`src/rtl/param_leaf_router.sv`:
```
// param_leaf_router: parametrised leaf router joining one GPU port to NUM_SPINES spine ports.
// Every ingress port has its own FIFO. GPU egress is round-robin arbitrated between the
// spine FIFO heads and the GPU loopback head. Spine egress is fed only by the GPU FIFO.
// Ports:
//   clk, reset (async, active-low)   clock and reset
//   arb_enable                       when low, no new egress loads; valid egress still drains
//   gpu_in_*                         GPU ingress flit (data, dest, valid, ready)
//   gpu_out_*                        GPU egress (data, valid, ready)
//   spine_in_*                       flattened spine ingress; port i at slice i
//   spine_out_*                      flattened spine egress (data, dest, valid, ready)
//   fifo_full, fifo_empty            input FIFO status; bit NUM_SPINES is the GPU FIFO
//   drop_count                       saturating count of misaddressed spine flits
//   current_grant                    requester index of the last GPU egress load
//   busy                             any FIFO non-empty or any egress valid
module param_leaf_router #(
    parameter int          DWIDTH     = 16,
    parameter int          FIFO_DEPTH = 8,
    parameter int          NUM_SPINES = 4,
    parameter logic [3:0]  GROUP_ID   = 4'b0101,
    parameter logic [1:0]  ROUTER_ID  = 2'd0
) (
    input  logic                                 clk,
    input  logic                                 reset,
    input  logic                                 arb_enable,
    input  logic [DWIDTH-1:0]                    gpu_in_data,
    input  logic [5:0]                           gpu_in_dest,
    input  logic                                 gpu_in_valid,
    output logic                                 gpu_in_ready,
    output logic [DWIDTH-1:0]                    gpu_out_data,
    output logic                                 gpu_out_valid,
    input  logic                                 gpu_out_ready,
    input  logic [NUM_SPINES*DWIDTH-1:0]         spine_in_data,
    input  logic [NUM_SPINES*6-1:0]              spine_in_dest,
    input  logic [NUM_SPINES-1:0]                spine_in_valid,
    output logic [NUM_SPINES-1:0]                spine_in_ready,
    output logic [NUM_SPINES*DWIDTH-1:0]         spine_out_data,
    output logic [NUM_SPINES*6-1:0]              spine_out_dest,
    output logic [NUM_SPINES-1:0]                spine_out_valid,
    input  logic [NUM_SPINES-1:0]                spine_out_ready,
    output logic [NUM_SPINES:0]                  fifo_full,
    output logic [NUM_SPINES:0]                  fifo_empty,
    output logic [15:0]                          drop_count,
    output logic [$clog2(NUM_SPINES+1)-1:0]      current_grant,
    output logic                                 busy
);
    localparam int NP = NUM_SPINES + 1;
    localparam int SW = $clog2(NUM_SPINES);
    localparam int PW = $clog2(FIFO_DEPTH);
    localparam int GW = $clog2(NUM_SPINES + 1);
    localparam int FW = DWIDTH + 6;
    localparam logic [5:0] SELF = {GROUP_ID, ROUTER_ID};
    localparam logic [PW:0] PTR_ONE = 1;

    logic [FW-1:0]         in_flit [NP];
    logic [FW-1:0]         head [NP];
    logic [NP-1:0]         push, pop, req;
    logic [NUM_SPINES-1:0] drop_vec, sload;
    logic [GW-1:0]         grant;
    logic                  gload, gpu_local;
    logic [5:0]            gdest;
    logic [SW-1:0]         gpu_tgt;
    logic [16:0]           drop_sum;

    // Flits are stored as {dest, data}; misaddressed spine flits are accepted but never written.
    always_comb begin
        for (int i = 0; i < NUM_SPINES; i++) begin
            in_flit[i]  = {spine_in_dest[i*6 +: 6], spine_in_data[i*DWIDTH +: DWIDTH]};
            push[i]     = spine_in_valid[i] && !fifo_full[i] && spine_in_dest[i*6 +: 6] == SELF;
            drop_vec[i] = spine_in_valid[i] && !fifo_full[i] && spine_in_dest[i*6 +: 6] != SELF;
        end
        in_flit[NUM_SPINES] = {gpu_in_dest, gpu_in_data};
        push[NUM_SPINES]    = gpu_in_valid && !fifo_full[NUM_SPINES];
    end

    assign gpu_in_ready   = !fifo_full[NUM_SPINES];
    assign spine_in_ready = ~fifo_full[NUM_SPINES-1:0];

    // Pointers carry one extra wrap bit so full and empty are distinguishable.
    for (genvar g = 0; g < NP; g++) begin : g_fifo
        logic [FW-1:0] mem [FIFO_DEPTH];
        logic [PW:0]   wp, rp;
        assign fifo_empty[g] = wp == rp;
        assign fifo_full[g]  = (wp[PW] != rp[PW]) && (wp[PW-1:0] == rp[PW-1:0]);
        assign head[g]       = mem[rp[PW-1:0]];
        always_ff @(posedge clk or negedge reset) begin
            if (!reset) begin
                wp <= '0;
                rp <= '0;
            end else begin
                if (push[g]) wp <= wp + PTR_ONE;
                if (pop[g])  rp <= rp + PTR_ONE;
            end
        end
        always_ff @(posedge clk) begin
            if (push[g]) mem[wp[PW-1:0]] <= in_flit[g];
        end
    end

    assign gdest     = head[NUM_SPINES][FW-1:DWIDTH];
    assign gpu_local = gdest == SELF;
    assign gpu_tgt   = gdest[SW-1:0];
    assign req       = {!fifo_empty[NUM_SPINES] && gpu_local, ~fifo_empty[NUM_SPINES-1:0]};
    assign gload     = arb_enable && (!gpu_out_valid || gpu_out_ready) && |req;

    // Round-robin: the first requester after the last grant wins.
    always_comb begin
        int idx;
        logic found;
        idx   = 0;
        found = 1'b0;
        grant = current_grant;
        for (int k = 1; k <= NP; k++) begin
            idx = int'(current_grant) + k;
            if (idx >= NP) idx = idx - NP;
            if (!found && req[idx]) begin
                grant = GW'(idx);
                found = 1'b1;
            end
        end
    end

    // A non-local GPU head waits for its target spine register; the GPU FIFO stalls meanwhile.
    always_comb begin
        for (int j = 0; j < NUM_SPINES; j++) begin
            sload[j] = arb_enable && (!spine_out_valid[j] || spine_out_ready[j]) &&
                       !fifo_empty[NUM_SPINES] && !gpu_local && gpu_tgt == SW'(j);
            pop[j]   = gload && grant == GW'(j);
        end
        pop[NUM_SPINES] = (gload && grant == GW'(NUM_SPINES)) || |sload;
    end

    assign drop_sum = {1'b0, drop_count} + 17'($countones(drop_vec));

    always_ff @(posedge clk or negedge reset) begin
        if (!reset) begin
            gpu_out_valid   <= 1'b0;
            gpu_out_data    <= '0;
            spine_out_valid <= '0;
            spine_out_data  <= '0;
            spine_out_dest  <= '0;
            drop_count      <= '0;
            current_grant   <= GW'(NUM_SPINES);
        end else begin
            if (gload) begin
                gpu_out_valid <= 1'b1;
                gpu_out_data  <= head[grant][DWIDTH-1:0];
                current_grant <= grant;
            end else if (gpu_out_ready) begin
                gpu_out_valid <= 1'b0;
            end
            for (int j = 0; j < NUM_SPINES; j++) begin
                if (sload[j]) begin
                    spine_out_valid[j]                  <= 1'b1;
                    spine_out_data[j*DWIDTH +: DWIDTH]  <= head[NUM_SPINES][DWIDTH-1:0];
                    spine_out_dest[j*6 +: 6]            <= gdest;
                end else if (spine_out_ready[j]) begin
                    spine_out_valid[j] <= 1'b0;
                end
            end
            drop_count <= drop_sum[16] ? 16'hFFFF : drop_sum[15:0];
        end
    end

    assign busy = !(&fifo_empty) || gpu_out_valid || |spine_out_valid;
endmodule

```
`config.mk`:
```
export PLATFORM = asap7
export DESIGN_NAME = param_leaf_router
export DESIGN_NICKNAME = d
export VERILOG_FILES = /design/src/rtl/param_leaf_router.sv
export SDC_FILE = /design/constraint.sdc
export NUM_CORES = 1
export LEC_CHECK = 0
export BUFFER_PORTS_ARGS = -buffer_cell BUFx2_ASAP7_75t_R
export CAP_MARGIN = 10
export CORE_MARGIN = 0.5
export CORE_UTILIZATION = 45
export CORNER = BC
export CTS_CLUSTER_SIZE = 30
export DETAILED_ROUTE_END_ITERATION = 10
export GPL_ROUTABILITY_DRIVEN = 0
export PLACE_DENSITY_LB_ADDON = 0.2
export SETUP_SLACK_MARGIN = 30.0
export SLEW_MARGIN = 10
export SYNTH_ARGS = -nofsm -noshare
export SYNTH_HDL_FRONTEND = slang
export SYNTH_SLANG_ARGS = --single-unit
export TNS_END_PERCENT = 10
```
`constraint.sdc`:
```
# times in ps, capacitances in fF
create_clock -name clk -period 870 [get_ports clk]
set_input_delay 217.5 -clock clk [delete_from_list [all_inputs] [get_ports clk]]
set_output_delay 217.5 -clock clk [all_outputs]
set_load 3 [all_outputs]
```
* Yosys cells after proc, flatten, opt, wreduce, memory -nomap -nowiden
Memories as Yosys holds them, arrays and structs flattened.
Index checks and enable logic that the tools add are counted.
Widths: inputs -> output; s select.
** Storage, ports and cells
- Bits of input ports :: 123
- Memories :: 5
- Register bits after elaboration :: 168
- RAM bits :: 880
- Logic and storage cells :: 235
** Memory list
- g_fifo[0].mem :: depth 8, bits a word 22, read ports 1, clocked after Yosys merged registers in 0, wr ports 1, RTL line 80 : logic [FW-1:0] mem [FIFO_DEPTH];
- g_fifo[1].mem :: depth 8, bits a word 22, read ports 1, clocked after Yosys merged registers in 0, wr ports 1, RTL line 80
- g_fifo[2].mem :: depth 8, bits a word 22, read ports 1, clocked after Yosys merged registers in 0, wr ports 1, RTL line 80
- g_fifo[3].mem :: depth 8, bits a word 22, read ports 1, clocked after Yosys merged registers in 0, wr ports 1, RTL line 80
- g_fifo[4].mem :: depth 8, bits a word 22, read ports 1, clocked after Yosys merged registers in 0, wr ports 1, RTL line 80
** Operators by class
- Muxes and demuxes :: 53
- Equality and inequality tests :: 31
- Bitwise gates (word level) :: 3
- $add $sub $neg :: 24
- Magnitude comparators :: 11
- Reduce and logical (&&, ||, !) cells :: 82
** Operators with widths (number)
- $lt 32x5->1 const B :: 5
- $mux 32 :: 5
- $bmux 22 s3 :: 1
- $mux 16 :: 3
- $logic_and 1x1->1 :: 46
- $add 4x1->4 const B :: 10
- $mux 1 :: 34
- $eq 6x5->1 const B :: 5
- $sub 4x3->5 const B :: 5
- $ne 6x5->1 const B :: 4
- $eq 4x4->1 :: 5
- $ge 4x3->1 const B :: 5
- $add 16x3->17 :: 1
- $logic_not 1->1 :: 17
- $bmux 1 s3 :: 5
- $eq 3x3->1 :: 5
- $mux 3 :: 5
- $reduce_bool 2->1 :: 5
- $add 3x2->4 const B :: 2
- $add 3x3->4 const B :: 2
- $logic_or 1x1->1 :: 8
- $not 4->4 :: 2
- $reduce_or 4->1 :: 2
- $eq 3x2->1 const B :: 2
- 14 further kinds :: 20

* Logic depth before layout (Yosys ltp)
Gate-level depths: netlist of the first run.
- Depth in word-level cells :: 23
- Mapped depth :: 17
- Depth with buffers taken out :: 16

* Worst setup path before layout of the first run
OpenSTA, ideal clock, no wires.
- Kind :: input -> register
- Start :: input port spine_in_dest[1]
- End :: register drop_count[14]
- Buffers on the path :: 1
- Stages :: 15
- Slack :: 296.1 ps
- Arrival :: 559.3 ps
- Required time :: 855.4 ps
- Cell sequence :: OR4x1 -> INVx1 -> AND3x1 -> OR3x1 -> FAx1 -> INVx1 -> FAx1 -> MAJx2 -> NAND2x1 -> OR5x1 -> OR4x1 -> OR4x1 -> NOR2x1 -> BUFx2 -> OR2x2
** Between the ends
- Cells in the longest elaborated chain, start to end :: 6
** RTL lines
- start, declared :: RTL line 33 : input logic [NUM_SPINES*6-1:0] spine_in_dest,
- $ne 6x5->1 :: RTL line 69 : drop_vec[i] = spine_in_valid[i] && !fifo_full[i] && spine_in_dest[i*6 +: 6] != SELF;
- $logic_and 1x1->1 :: RTL line 69
- $add 1x1->2 (not written as such) :: RTL line 132 : assign drop_sum = {1'b0, drop_count} + 17'($countones(drop_vec));
- $add 2x2->3 (not written as such) :: RTL line 132
- $add 16x3->17 :: RTL line 132
- $mux 16 :: RTL line 160 : drop_count <= drop_sum[16] ? 16'hFFFF : drop_sum[15:0];
- end signal, assigned :: RTL line 160
- end, declared :: RTL line 42 : output logic [15:0] drop_count,
No other way between the ends.
A chain may end at the register's enable or synchronous reset.

* Worst setup path after layout of the first run
- Start :: register g_fifo[4].rp[0]
- End :: register g_fifo[2].rp[3]
** Between the ends
- Cells in the longest elaborated chain, start to end :: 21
- Elaborated cells on any way between the ends :: 41
** RTL lines
- start, declared :: RTL line 81 : logic [PW:0] wp, rp;
- start signal, assigned :: RTL line 91 : if (pop[g]) rp <= rp + PTR_ONE;
- $mem_v2 8x22 or $eq 4x4->1 (tied branches)
- $eq 6x5->1 or $logic_not 1->1 (tied branches) :: RTL line 100, 102
- $logic_and 1x1->1 * :: RTL line 102 : assign req = {!fifo_empty[NUM_SPINES] && gpu_local, ~fifo_empty[NUM_SPINES-1:0]};
- $bmux 1 s3 :: RTL line 115 : if (!found && req[idx]) begin
- $mux 1 (not written as such) (2 in series) :: RTL line 115
- $mux 1 :: RTL line 115
- $logic_not 1->1 :: RTL line 115
- $logic_and 1x1->1 :: RTL line 115
- [4 not listed]
- $logic_not 1->1 :: RTL line 115
- $logic_and 1x1->1 :: RTL line 115
- $mux 1 :: RTL line 115
- $logic_not 1->1 :: RTL line 115
- $logic_and 1x1->1 :: RTL line 115
- $mux 3 :: RTL line 115
- $eq 3x2->1 :: RTL line 127 : pop[j] = gload && grant == GW'(j);
- $logic_and 1x1->1 * :: RTL line 127
- end signal, assigned :: RTL line 91
- end, declared :: RTL line 81
Mark *: on every way between the ends. The rest lies on a longest branch, timed or not. The select of a mux whose other input is x is not followed.

==> results of run 1 <==
-- sequential cells by signal (all words and copies together), names as in the netlist --
signal           count
spine_out_data      64
gpu_out_valid        1
current_grant        3
spine_out_dest      24
gpu_out_data        16
drop_count          16
spine_out_valid      4
g_fifo.wp           20
g_fifo.mem         688
g_fifo.rp           20
-- path summary, 6_finish.rpt --
check                           slack (ps)            endpoint                from  cells after the start
worst max register to register         249     g_fifo[2].rp[3]     g_fifo[4].rp[0]                     12
worst max-delay path                   249     g_fifo[2].rp[3]     g_fifo[4].rp[0]                     12
max in group asynchronous              588    current_grant[2]               reset                      2
worst min register to register          41  spine_out_dest[12]  spine_out_dest[12]                      1
min in group asynchronous              147      drop_count[11]               reset                      1
worst min-delay path                    41  spine_out_dest[12]  spine_out_dest[12]                      1
-- cell type report --
cell class / instances / area [sq um] / share of cell area (%)
clock inverter: 14 / 1.443 / 0.2306
inverter: 493 / 21.62 / 3.454
clock buffer: 69 / 18.18 / 2.905
sequential: 856 / 264.3 / 42.23
tap: 336 / 9.798 / 1.565
timing repair buffer: 287 / 21.55 / 3.443
tie: 168 / 7.348 / 1.174
multi-input combinational: 2914 / 281.7 / 45.00
-- cells by family after synthesis --
family | count (synthesis)
AOI/OAI and AO/OA | 1387
xor gates and xnor gates | 69
other | 1
buffers and inverters | 806
DFF | 856
and+or+nand+nor | 1453
adders and majority gates | 5
-- cell usage in the layout (no fill, tap or decap), drive strengths merged, types with 2 or more instances in the layout --
| cell type | instances |
|---|---|
| AOI21 | 10 |
| AND4 | 40 |
| OA33 | 2 |
| XNOR2 | 62 |
| AO221 | 15 |
| AND5 | 7 |
| TIEHI | 168 |
| OA211 | 293 |
| MAJ | 2 |
| OA22 | 2 |
| DFFHQN | 688 |
| AOI221 | 3 |
| OR4 | 12 |
| AND2 | 99 |
| AO211 | 7 |
| OAI21 | 46 |
| BUF | 356 |
| AO22 | 11 |
| NAND2 | 538 |
| NOR2 | 522 |
| XOR2 | 7 |
| FA | 3 |
| AOI22 | 3 |
| AO21 | 688 |
| NAND3 | 6 |
| INV | 506 |
| OR5 | 7 |
| AND3 | 39 |
| OR2 | 66 |
| OAI22 | 11 |
| OR3 | 117 |
| DFFASRHQN | 168 |
| AO33 | 6 |
| OA21 | 286 |
-- power groups by stage --
stage                     logic, uW  registers [uW]  clock network [uW]
final                          3420            2390                1140
after global routing           3560            2410                1190
after CTS                      3410            2390                1150
after detailed placement       3400            2440                   0
after global placement         3380            2440                   0
after floorplan                2950            2330                   0
-- critical path: cells and delay by family, from the launching register on --
kind | cells | cell delay (ps)
XOR/XNOR | 1 | 23
AND/OR/NAND/NOR | 5 | 195
AO/OA/AOI/OAI | 5 | 168
buffers and inverters | 1 | 88
flip-flops | 1 | 111
-- layer usage --
layer	up-vias	track usage, %
M6	0	0
M5	8	2.300
M3	1940	22.32
M1	15250	-
M4	274	2.666
M2	22160	28.71
M7	-	0
-- cell usage after synthesis, drive strengths merged (2+ instances only) --
| cell | count |
|---|---|
| OR4 | 12 |
| FA | 3 |
| AND5 | 7 |
| OAI21 | 46 |
| BUF | 313 |
| OR5 | 7 |
| AND2 | 99 |
| DFFASRHQN | 168 |
| INV | 493 |
| OR3 | 117 |
| AND4 | 40 |
| DFFHQN | 688 |
| NOR2 | 522 |
| NAND3 | 6 |
| AND3 | 39 |
| AO221 | 15 |
| OAI22 | 11 |
| NAND2 | 538 |
| OA33 | 2 |
| AOI21 | 10 |
| XOR2 | 7 |
| AOI22 | 3 |
| AO21 | 688 |
| AO211 | 7 |
| AO33 | 6 |
| XNOR2 | 62 |
| MAJ | 2 |
| OR2 | 66 |
| OA22 | 2 |
| OA21 | 286 |
| OA211 | 293 |
| AOI221 | 3 |
| AO22 | 11 |
-- metrics by stage --
| stage | power [uW] | setup WS (ps) | hold WS [ps] |
|---|---|---|---|
| floorplan | 5277 | 296.1 | 38.81 |
| global placement | 5826 | 260.9 | 41.12 |
| detailed placement | 5841 | 259.8 | 40.22 |
| CTS | 6951 | 259.8 | 41.34 |
| global route | 7160 | 230.4 | 43.43 |
| finish | 6954 | 248.6 | 41.18 |
==> run summary, run 1 <==
status = finished with violations
failing checks = max-slew violations
first-pass GRT wire length = 19.92 mm
Post-DP HPWL = 8.587 mm
Gate Count Post-Synth = 4,577
CP arrival = 684 ps
Setup crit end kind = register
share of cells above drive strength 1 = 25.47%
Net Switching = 2609 uW
Placement Cell Area = 606.3 sq um
largest net degree at the start of global routing = 129
fin nets = 4,891
placed instance count = 5,054
Required @ worst endpoint = 933 ps
cells along the critical path = INVx2, AO211x2, OA211x2, AOI21x1, OR4x1, AO221x2, AND5x1, AO21x1, NAND2x2, AND4x1, AND3x1, XNOR2x2
Core Area = 0.001309 sq mm
CTS Buffer Depth = 3
via count = 39.63k
worst-path fanout max = 33
clock skew = 9.045 ps
Min-Delay Path Class = register to register
Gate power share = 49.2%
Residual DRC = 0
Reg power frac = 34.4%
Hold-fix buffers, CTS = 0
compound-gate portion of the synthesized area = 23.75%
clock share of power = 16.4%
Synth top area share = 33.95%
all-layer global routing usage = 11.42%
Yosys reg bits = 856
maximum VDD drop = 4352 uV
max cap viols = 0
final hold viol count = 0
M2 WL = 5.625 mm
Port Buffers = 266
Final Critical Period = 621.4 ps
Critical Path Slowest Stage Cell = DFFASRHQNx1
GRT overflow = 0
Clk Latency, worst-skew pair = 81 ps
XOR/XNOR share of the synthesized area = 1.882%
row count = 134
sequential share of the synthesized area = 44.72%
kind of critical path = register to register
highest routed layer = M6
post-route cell area = 625.9 sq um
Initial Utilization = 45.15%
Clock transition at path regs = 15 ps
Worst Tran Pin Value = 334.4 ps
Leak = 0.3779 uW
Setup Buffers After CTS = 0
Slew HR = -4.496%
pwr/cell area = 11,110 mW/mm^2
synth unique cells = 51
Synth area leader = DFFHQNx1
drt initial violations = 894
wire length on M3 = 6.296 mm
Ports = 267
Layout area overhead = 5.911%
RSZ-0062 raised after global routing = no
TritonCTS clock tree = built
CTS H-tree depth = 2
antenna cells = 0
Mean Syn Cell Area = 0.1291 sq um
CTS sink cnt = 856
number of global-route vias before repair = 34.36k
Startpoint Class = register
top_reg_cell synth = DFFHQNx1
mapped cell area = 591.0 sq um
Tcrit/Tclk final = 71.42%
wire length per cell = 2.634 um
Slew Viols, Final = 36
fmax = 1609 MHz
FILL cells = 6,730
CTS resizes = 0
Simple-Gate Fraction of Synth Area = 21.88%
root buf cell = BUFx8
largest stage delay on the critical path = 111 ps
die width = 37.24 um
first-pass iteration count of the detailed router = 4
switch share = 37.53%
CTS Buf Count = 45
main combinational cell family by area after synthesis = compound AO/OA/AOI/OAI gates
yosys warns = 1
wire length on M4 = 1.195 mm
Detail Route Antenna Nets = 0
Adder-Cell Fraction of Synth Area = 0.1480%
Setup-failing EPs final = 0
Synth async-reset ratio = 19.63%
utilization after layout = 47.82%
Internal = 4344 uW
setup TNS = 0 ps
Layout Cells excl Fill = 5,137
chip height = 37.24 um
Synth area leaders = DFFHQNx1 (34%), DFFASRHQNx1 (11%), AO21x1 (10%)
Vias/cell = 7.714
Routed WL = 13.53 mm
Die Footprint = 0.001387 sq mm
(Power assumes the default switching activity.)
==> run 2, diff against run 1 <==
==> constraint.sdc (replaced) <==
# times in ps, capacitances in fF
create_clock -name clk -period 510 [get_ports clk]
set_input_delay 127.5 -clock clk [delete_from_list [all_inputs] [get_ports clk]]
set_output_delay 127.5 -clock clk [all_outputs]
set_load 3 [all_outputs]
==> run summary, run 2 (synthesis gave the netlist of run 1 again) <==
first-pass GRT wire length = 19.70 mm
Startpoint Class = register
delay-heaviest family, CP = simple AND/OR/NAND/NOR gates
max cap viols = 0
antenna cells = 0
maximum VDD drop = 7353 uV
largest stage delay on the critical path = 59 ps
CTS Buf Count = 45
sequential standard cell area = 264.3 sq um
Final Critical Period = 466.0 ps
share of cells above drive strength 1 = 26.37%
CP dominant cell by count = AND3x1
Min-Delay Path Class = register to register
Setup Buffers After CTS = 0
CP arrival = 527 ps
setup TNS = 0 ps
number of global-route vias before repair = 33.74k
cells along the critical path = BUFx6f, XNOR2x2, AND3x1, NAND2x1, AND3x1, AND5x1, AND4x1, OAI21x1, AO221x2, AND2x4, OR4x2, AO21x1, XOR2x2
largest net degree at the start of global routing = 131
Port Buffers = 266
clock skew = 10.38 ps
CTS resizes = 0
drt initial violations = 858
Critical Path Slowest Stage Cell = DFFASRHQNx1
CTS H-tree depth = 2
Clk Latency, worst-skew pair = 83 ps
die width = 37.24 um
Worst Tran Pin Value = 258.4 ps
pwr/cell area = 18,740 mW/mm^2
Routed WL = 13.41 mm
CTS sink cnt = 856
final hold viol count = 0
Ports = 267
row count = 134
Slew HR = 19.24%
fin nets = 4,948
root buf cell = BUFx8
Detail Route Antenna Nets = 0
TritonCTS clock tree = built
Leak = 0.3849 uW
all-layer global routing usage = 11.28%
most common cell after layout, fill and taps aside = DFFHQNx1
Worst Path Buf+Inv = 1
number of flip-flops under the largest register name = 688
Hold-fix buffers, CTS = 0
GRT overflow = 0
Tcrit/Tclk final = 91.37%
area of the multi-input gates = 281.7 sq um
worst-path fanout max = 36
fmax = 2146 MHz
RSZ-0062 raised after global routing = no
chip height = 37.24 um
Required @ worst endpoint = 571 ps
Post-DP HPWL = 8.659 mm
Residual DRC = 0
via count = 39.54k
Clock transition at path regs = 15 ps
Vias/cell = 7.612
Initial Utilization = 45.15%
Setup-failing EPs final = 0
Layout Cells excl Fill = 5,194
first-pass iteration count of the detailed router = 4
placed instance count = 5,109
Layout area overhead = 6.853%
most frequent cells in the layout = DFFHQNx1 (688), AO21x1 (678), NAND2x1 (536), NOR2x1 (522), INVx1 (490)
Core Area = 0.001309 sq mm
FILL cells = 6,769
CTS Buffer Depth = 3
kind of critical path = register to register
utilization after layout = 48.24%
Die Footprint = 0.001387 sq mm
status = complete, no violations
Slew Viols, Final = 0
Setup crit end kind = register
wire length per cell = 2.581 um
==> run 2: changes by cell type in the layout (fill, tap and decap cells not counted), moves of 2 or more <==
cell / change
BUFx16f: +3
BUFx2: +2
BUFx24: -3
BUFx3: +41
BUFx4f: -2
BUFx6f: +14
BUFx8: +2
INVx4: -2
==> run 2: metal layers <==
metal	wire length, um	part of all wire [%]	vias to the layer above	GRT usage (%)
M4	1208	9.0	274	2.812
M6	0	0	0	0
M1	-	-	15360	-
M2	5599	42	22020	28.54
M5	370	2.8	4	2.072
M7	0	0	-	0
M3	6227	46	1884	21.90
==> run 2: worst paths after layout <==
| kind | start | to | slack [ps] | cells after the start |
|---|---|---|---|---|
| min reg2reg | spine_out_dest[12] | spine_out_dest[12] | 42 | 1 |
| min in group asynchronous | reset | drop_count[4] | 54 | 1 |
| max | g_fifo[4].rp[0] | g_fifo[4].rp[3] | 44 | 13 |
| min | spine_out_dest[12] | spine_out_dest[12] | 42 | 1 |
| max reg2reg | g_fifo[4].rp[0] | g_fifo[4].rp[3] | 44 | 13 |
| max in group asynchronous | reset | spine_out_data[32] | 359 | 2 |
==> run 2: report_power, final <==
group | switching (uW) | internal (uW)
Clock | 914 | 970
Combinational | 3100 | 2900
Sequential | 450 | 3510
Total | 4460 | 7370
==> run 2: final cells by class <==
type | instances | share of cell area, %
Tap cell | 336 | 1.551
Sequential cell | 856 | 41.85
Tie cell | 168 | 1.164
Timing Repair Buffer | 344 | 4.405
Clock inverter | 14 | 0.2309
Multi-Input combinational cell | 2914 | 44.61
Clock buffer | 69 | 2.764
Inverter | 493 | 3.424
==> run 2: stage by stage <==
step | hold slack, ps | worst slack (ps) | total power [uW] | area (sq um)
6_report | 41.57 | 44.02 | 11840 | 631.5
5_1_grt | 42.92 | 38.24 | 12180 | 631.5
4_1_cts | 41.48 | 50.76 | 11820 | 630.9
3_5_place_dp | 40.63 | 1.391 | 9983 | 612.0
3_3_place_gp | 40.87 | 1.803 | 9958 | 612.0
2_1_floorplan | 38.81 | 30.18 | 9002 | 598.3
==> run 3, diff against run 2 <==
--- a/config.mk
+++ b/config.mk
@@ -5,6 +5,7 @@
 export SDC_FILE = /design/constraint.sdc
 export NUM_CORES = 1
 export LEC_CHECK = 0
+export ABC_AREA = 1
 export BUFFER_PORTS_ARGS = -buffer_cell BUFx2_ASAP7_75t_R
 export CAP_MARGIN = 10
 export CORE_MARGIN = 0.5
==> run summary, run 3 <==
row count = 136
RSZ-0062 raised after global routing = yes
maximum VDD drop = 8782 uV
CTS H-tree depth = 2
Core Area = 0.001356 sq mm
Critical Path Source = g_fifo[4].rp[0]
Synth async-reset ratio = 19.63%
Layout area overhead = 7.033%
largest net degree at the start of global routing = 67
die width = 37.99 um
Yosys reg bits = 856
top_reg_cell synth = DFFHQNx1
Synth area leader = DFFHQNx1
Synth top area share = 32.57%
compound-gate portion of the synthesized area = 26.40%
number of global-route vias before repair = 36.37k
share of cells above drive strength 1 = 18.57%
number of flip-flops under the largest register name = 688
Gate Count Post-Synth = 4,967
fin nets = 5,370
antenna cells = 0
Synth area leaders = DFFHQNx1 (33%), AO21x1 (15%), NOR2x1 (11%)
yosys warns = 1
Die Footprint = 0.001444 sq mm
Residual DRC = 0
Critical Path Slowest Stage Cell = DFFASRHQNx1
top post-synthesis cells by count = AO21x1 (1,023), NOR2x1 (757), DFFHQNx1 (688)
Leak = 0.3832 uW
Startpoint Class = register
Hold-fix buffers, CTS = 0
Setup-failing EPs final = 0
hold depth = 1
Final Critical Period = 467.8 ps
most frequent cells in the layout = AO21x1 (1,023), NOR2x1 (756), DFFHQNx1 (688), INVx1 (646), NAND2x1 (473)
r2r worst-path depth = 18
Min-Delay Path Class = register to register
largest stage delay on the critical path = 59 ps
wire length per cell = 2.478 um
Routed WL = 13.93 mm
most frequent cell after synthesis = AO21x1
all-layer global routing usage = 11.41%
Worst R2R Start = g_fifo[4].rp[0]
cells along the critical path = BUFx6f, NOR2x1, INVx1, AOI21x1, OAI21x1, NAND2x1, NOR2x1, NAND2x2, NOR3x1, OAI21x1, NOR2x1, INVx1, OAI21x1, AOI21x1, NAND2x1, NOR2x2, AOI21x1, NAND2x1
Clk Latency, worst-skew pair = 83 ps
Worst Tran Pin Value = 238.8 ps
clock share of power = 16.3%
CP arrival = 528 ps
clock skew = 11.20 ps
mapped cell area = 615.9 sq um
fmax = 2138 MHz
Mean Syn Cell Area = 0.1240 sq um
Clock transition at path regs = 15 ps
status = complete, no violations
Post-DP HPWL = 9.401 mm
Vias/cell = 7.347
Ports = 267
first-pass GRT wire length = 20.81 mm
Reg power frac = 29.8%
main combinational cell family by area after synthesis = compound AO/OA/AOI/OAI gates
root buf cell = BUFx8
GRT overflow = 0
TritonCTS clock tree = built
Worst Hold Launch = spine_out_dest[18]
Tcrit/Tclk final = 91.73%
Slew HR = 25.37%
CTS Buffer Depth = 3
Gate power share = 53.9%
Simple-Gate Fraction of Synth Area = 20.44%
Detail Route Antenna Nets = 0
kind of critical path = register to register
synth unique cells = 44
chip height = 37.99 um
CTS sink cnt = 856
Port Buffers = 266
switch share = 42.39%
final hold viol count = 0
worst-path fanout max = 38
pwr/cell area = 18,540 mW/mm^2
Post-Place Worst Slack = 0.9279 ps
Initial Utilization = 45.41%
Required @ worst endpoint = 570 ps
drt initial violations = 821
Internal = 7042 uW
sequential share of the synthesized area = 42.92%
utilization after layout = 48.60%
Slew Viols, Final = 0
most common cell after layout, fill and taps aside = AO21x1
max cap viols = 0
XOR/XNOR share of the synthesized area = 1.648%
Setup crit end kind = register
setup TNS = 0 ps
via count = 41.31k
CTS Buf Count = 47
Adder-Cell Fraction of Synth Area = 0.09943%
Net Switching = 5181 uW
first-pass iteration count of the detailed router = 4
post-route setup slack = 42.20 ps
[run 3: final timing paths]
path | end | slack (ps)
hold reg to reg | spine_out_dest[18] | 40
min in group asynchronous | drop_count[6] | 58
max in group asynchronous | current_grant[2] | 337
hold / removal | spine_out_dest[18] | 40
setup / recovery | gpu_out_data[2] | 42
setup reg to reg | gpu_out_data[2] | 42
[run 3: metal layers]
layer,track usage (%),wire length (um),vias up
M7,0,0,-
M6,0,0,0
M5,1.898,318,0
M4,2.454,1221,241
M3,23.58,6806,1909
M2,27.64,5586,22900
M1,-,-,16270
[run 3: critical path: cells and delay by family, from the launching register on]
kind                   cells  cell delay (ps)
AND/OR/NAND/NOR            9              203
AO/OA/AOI/OAI              6               96
buffers and inverters      3               61
flip-flops                 1               59
[run 3: repair_timing]
action / 4_1_cts / 5_1_grt
setup endpoints to repair: 0 / 8
endpoints found under the hold margin: 0 / 0
setup buffers: 0 / 4
gates resized for setup: 0 / 2
[run 3: area by class of cell]
| type | instances | area, sq um |
|---|---|---|
| Fill cell | 7162 | 697.1 |
| Multi-Input combinational cell | 3147 | 299.3 |
| Sequential cell | 856 | 264.3 |
| Inverter | 661 | 29.23 |
| Timing Repair Buffer | 363 | 28.46 |
| Clock buffer | 76 | 19.07 |
| Tap cell | 341 | 9.944 |
| Tie cell | 168 | 7.348 |
| Clock inverter | 11 | 1.560 |
[run 3: kinds of logic (layout without fill, tap and decap cells)]
family,Yosys count,in the layout
AOI/OAI and AO/OA,1680,1680
xor gates and xnor gates,63,63
adders and majority gates,3,3
buffers and inverters,963,1111
DFF,856,856
other,1,168
and+or+nand+nor,1401,1401
[run 3: power by group through the flow]
stage	clock network [uW]	logic, uW	registers (uW)
finish	1990	6590	3640
CTS	2010	6590	3650
floorplan	0	5580	3680
global placement	0	6550	3730
global route	2090	6870	3660
detailed placement	0	6570	3730
[run 3: through the flow]
stage,total power (uW),hold WS [ps],instances,instance area [sq um]
finish,12220,40.00,5623,659.2
global route,12620,40.14,5623,659.2
CTS,12250,39.32,5619,658.8
detailed placement,10300,38.86,5532,638.1
global placement,10280,38.95,5532,638.1
floorplan,9269,36.03,5134,623.2
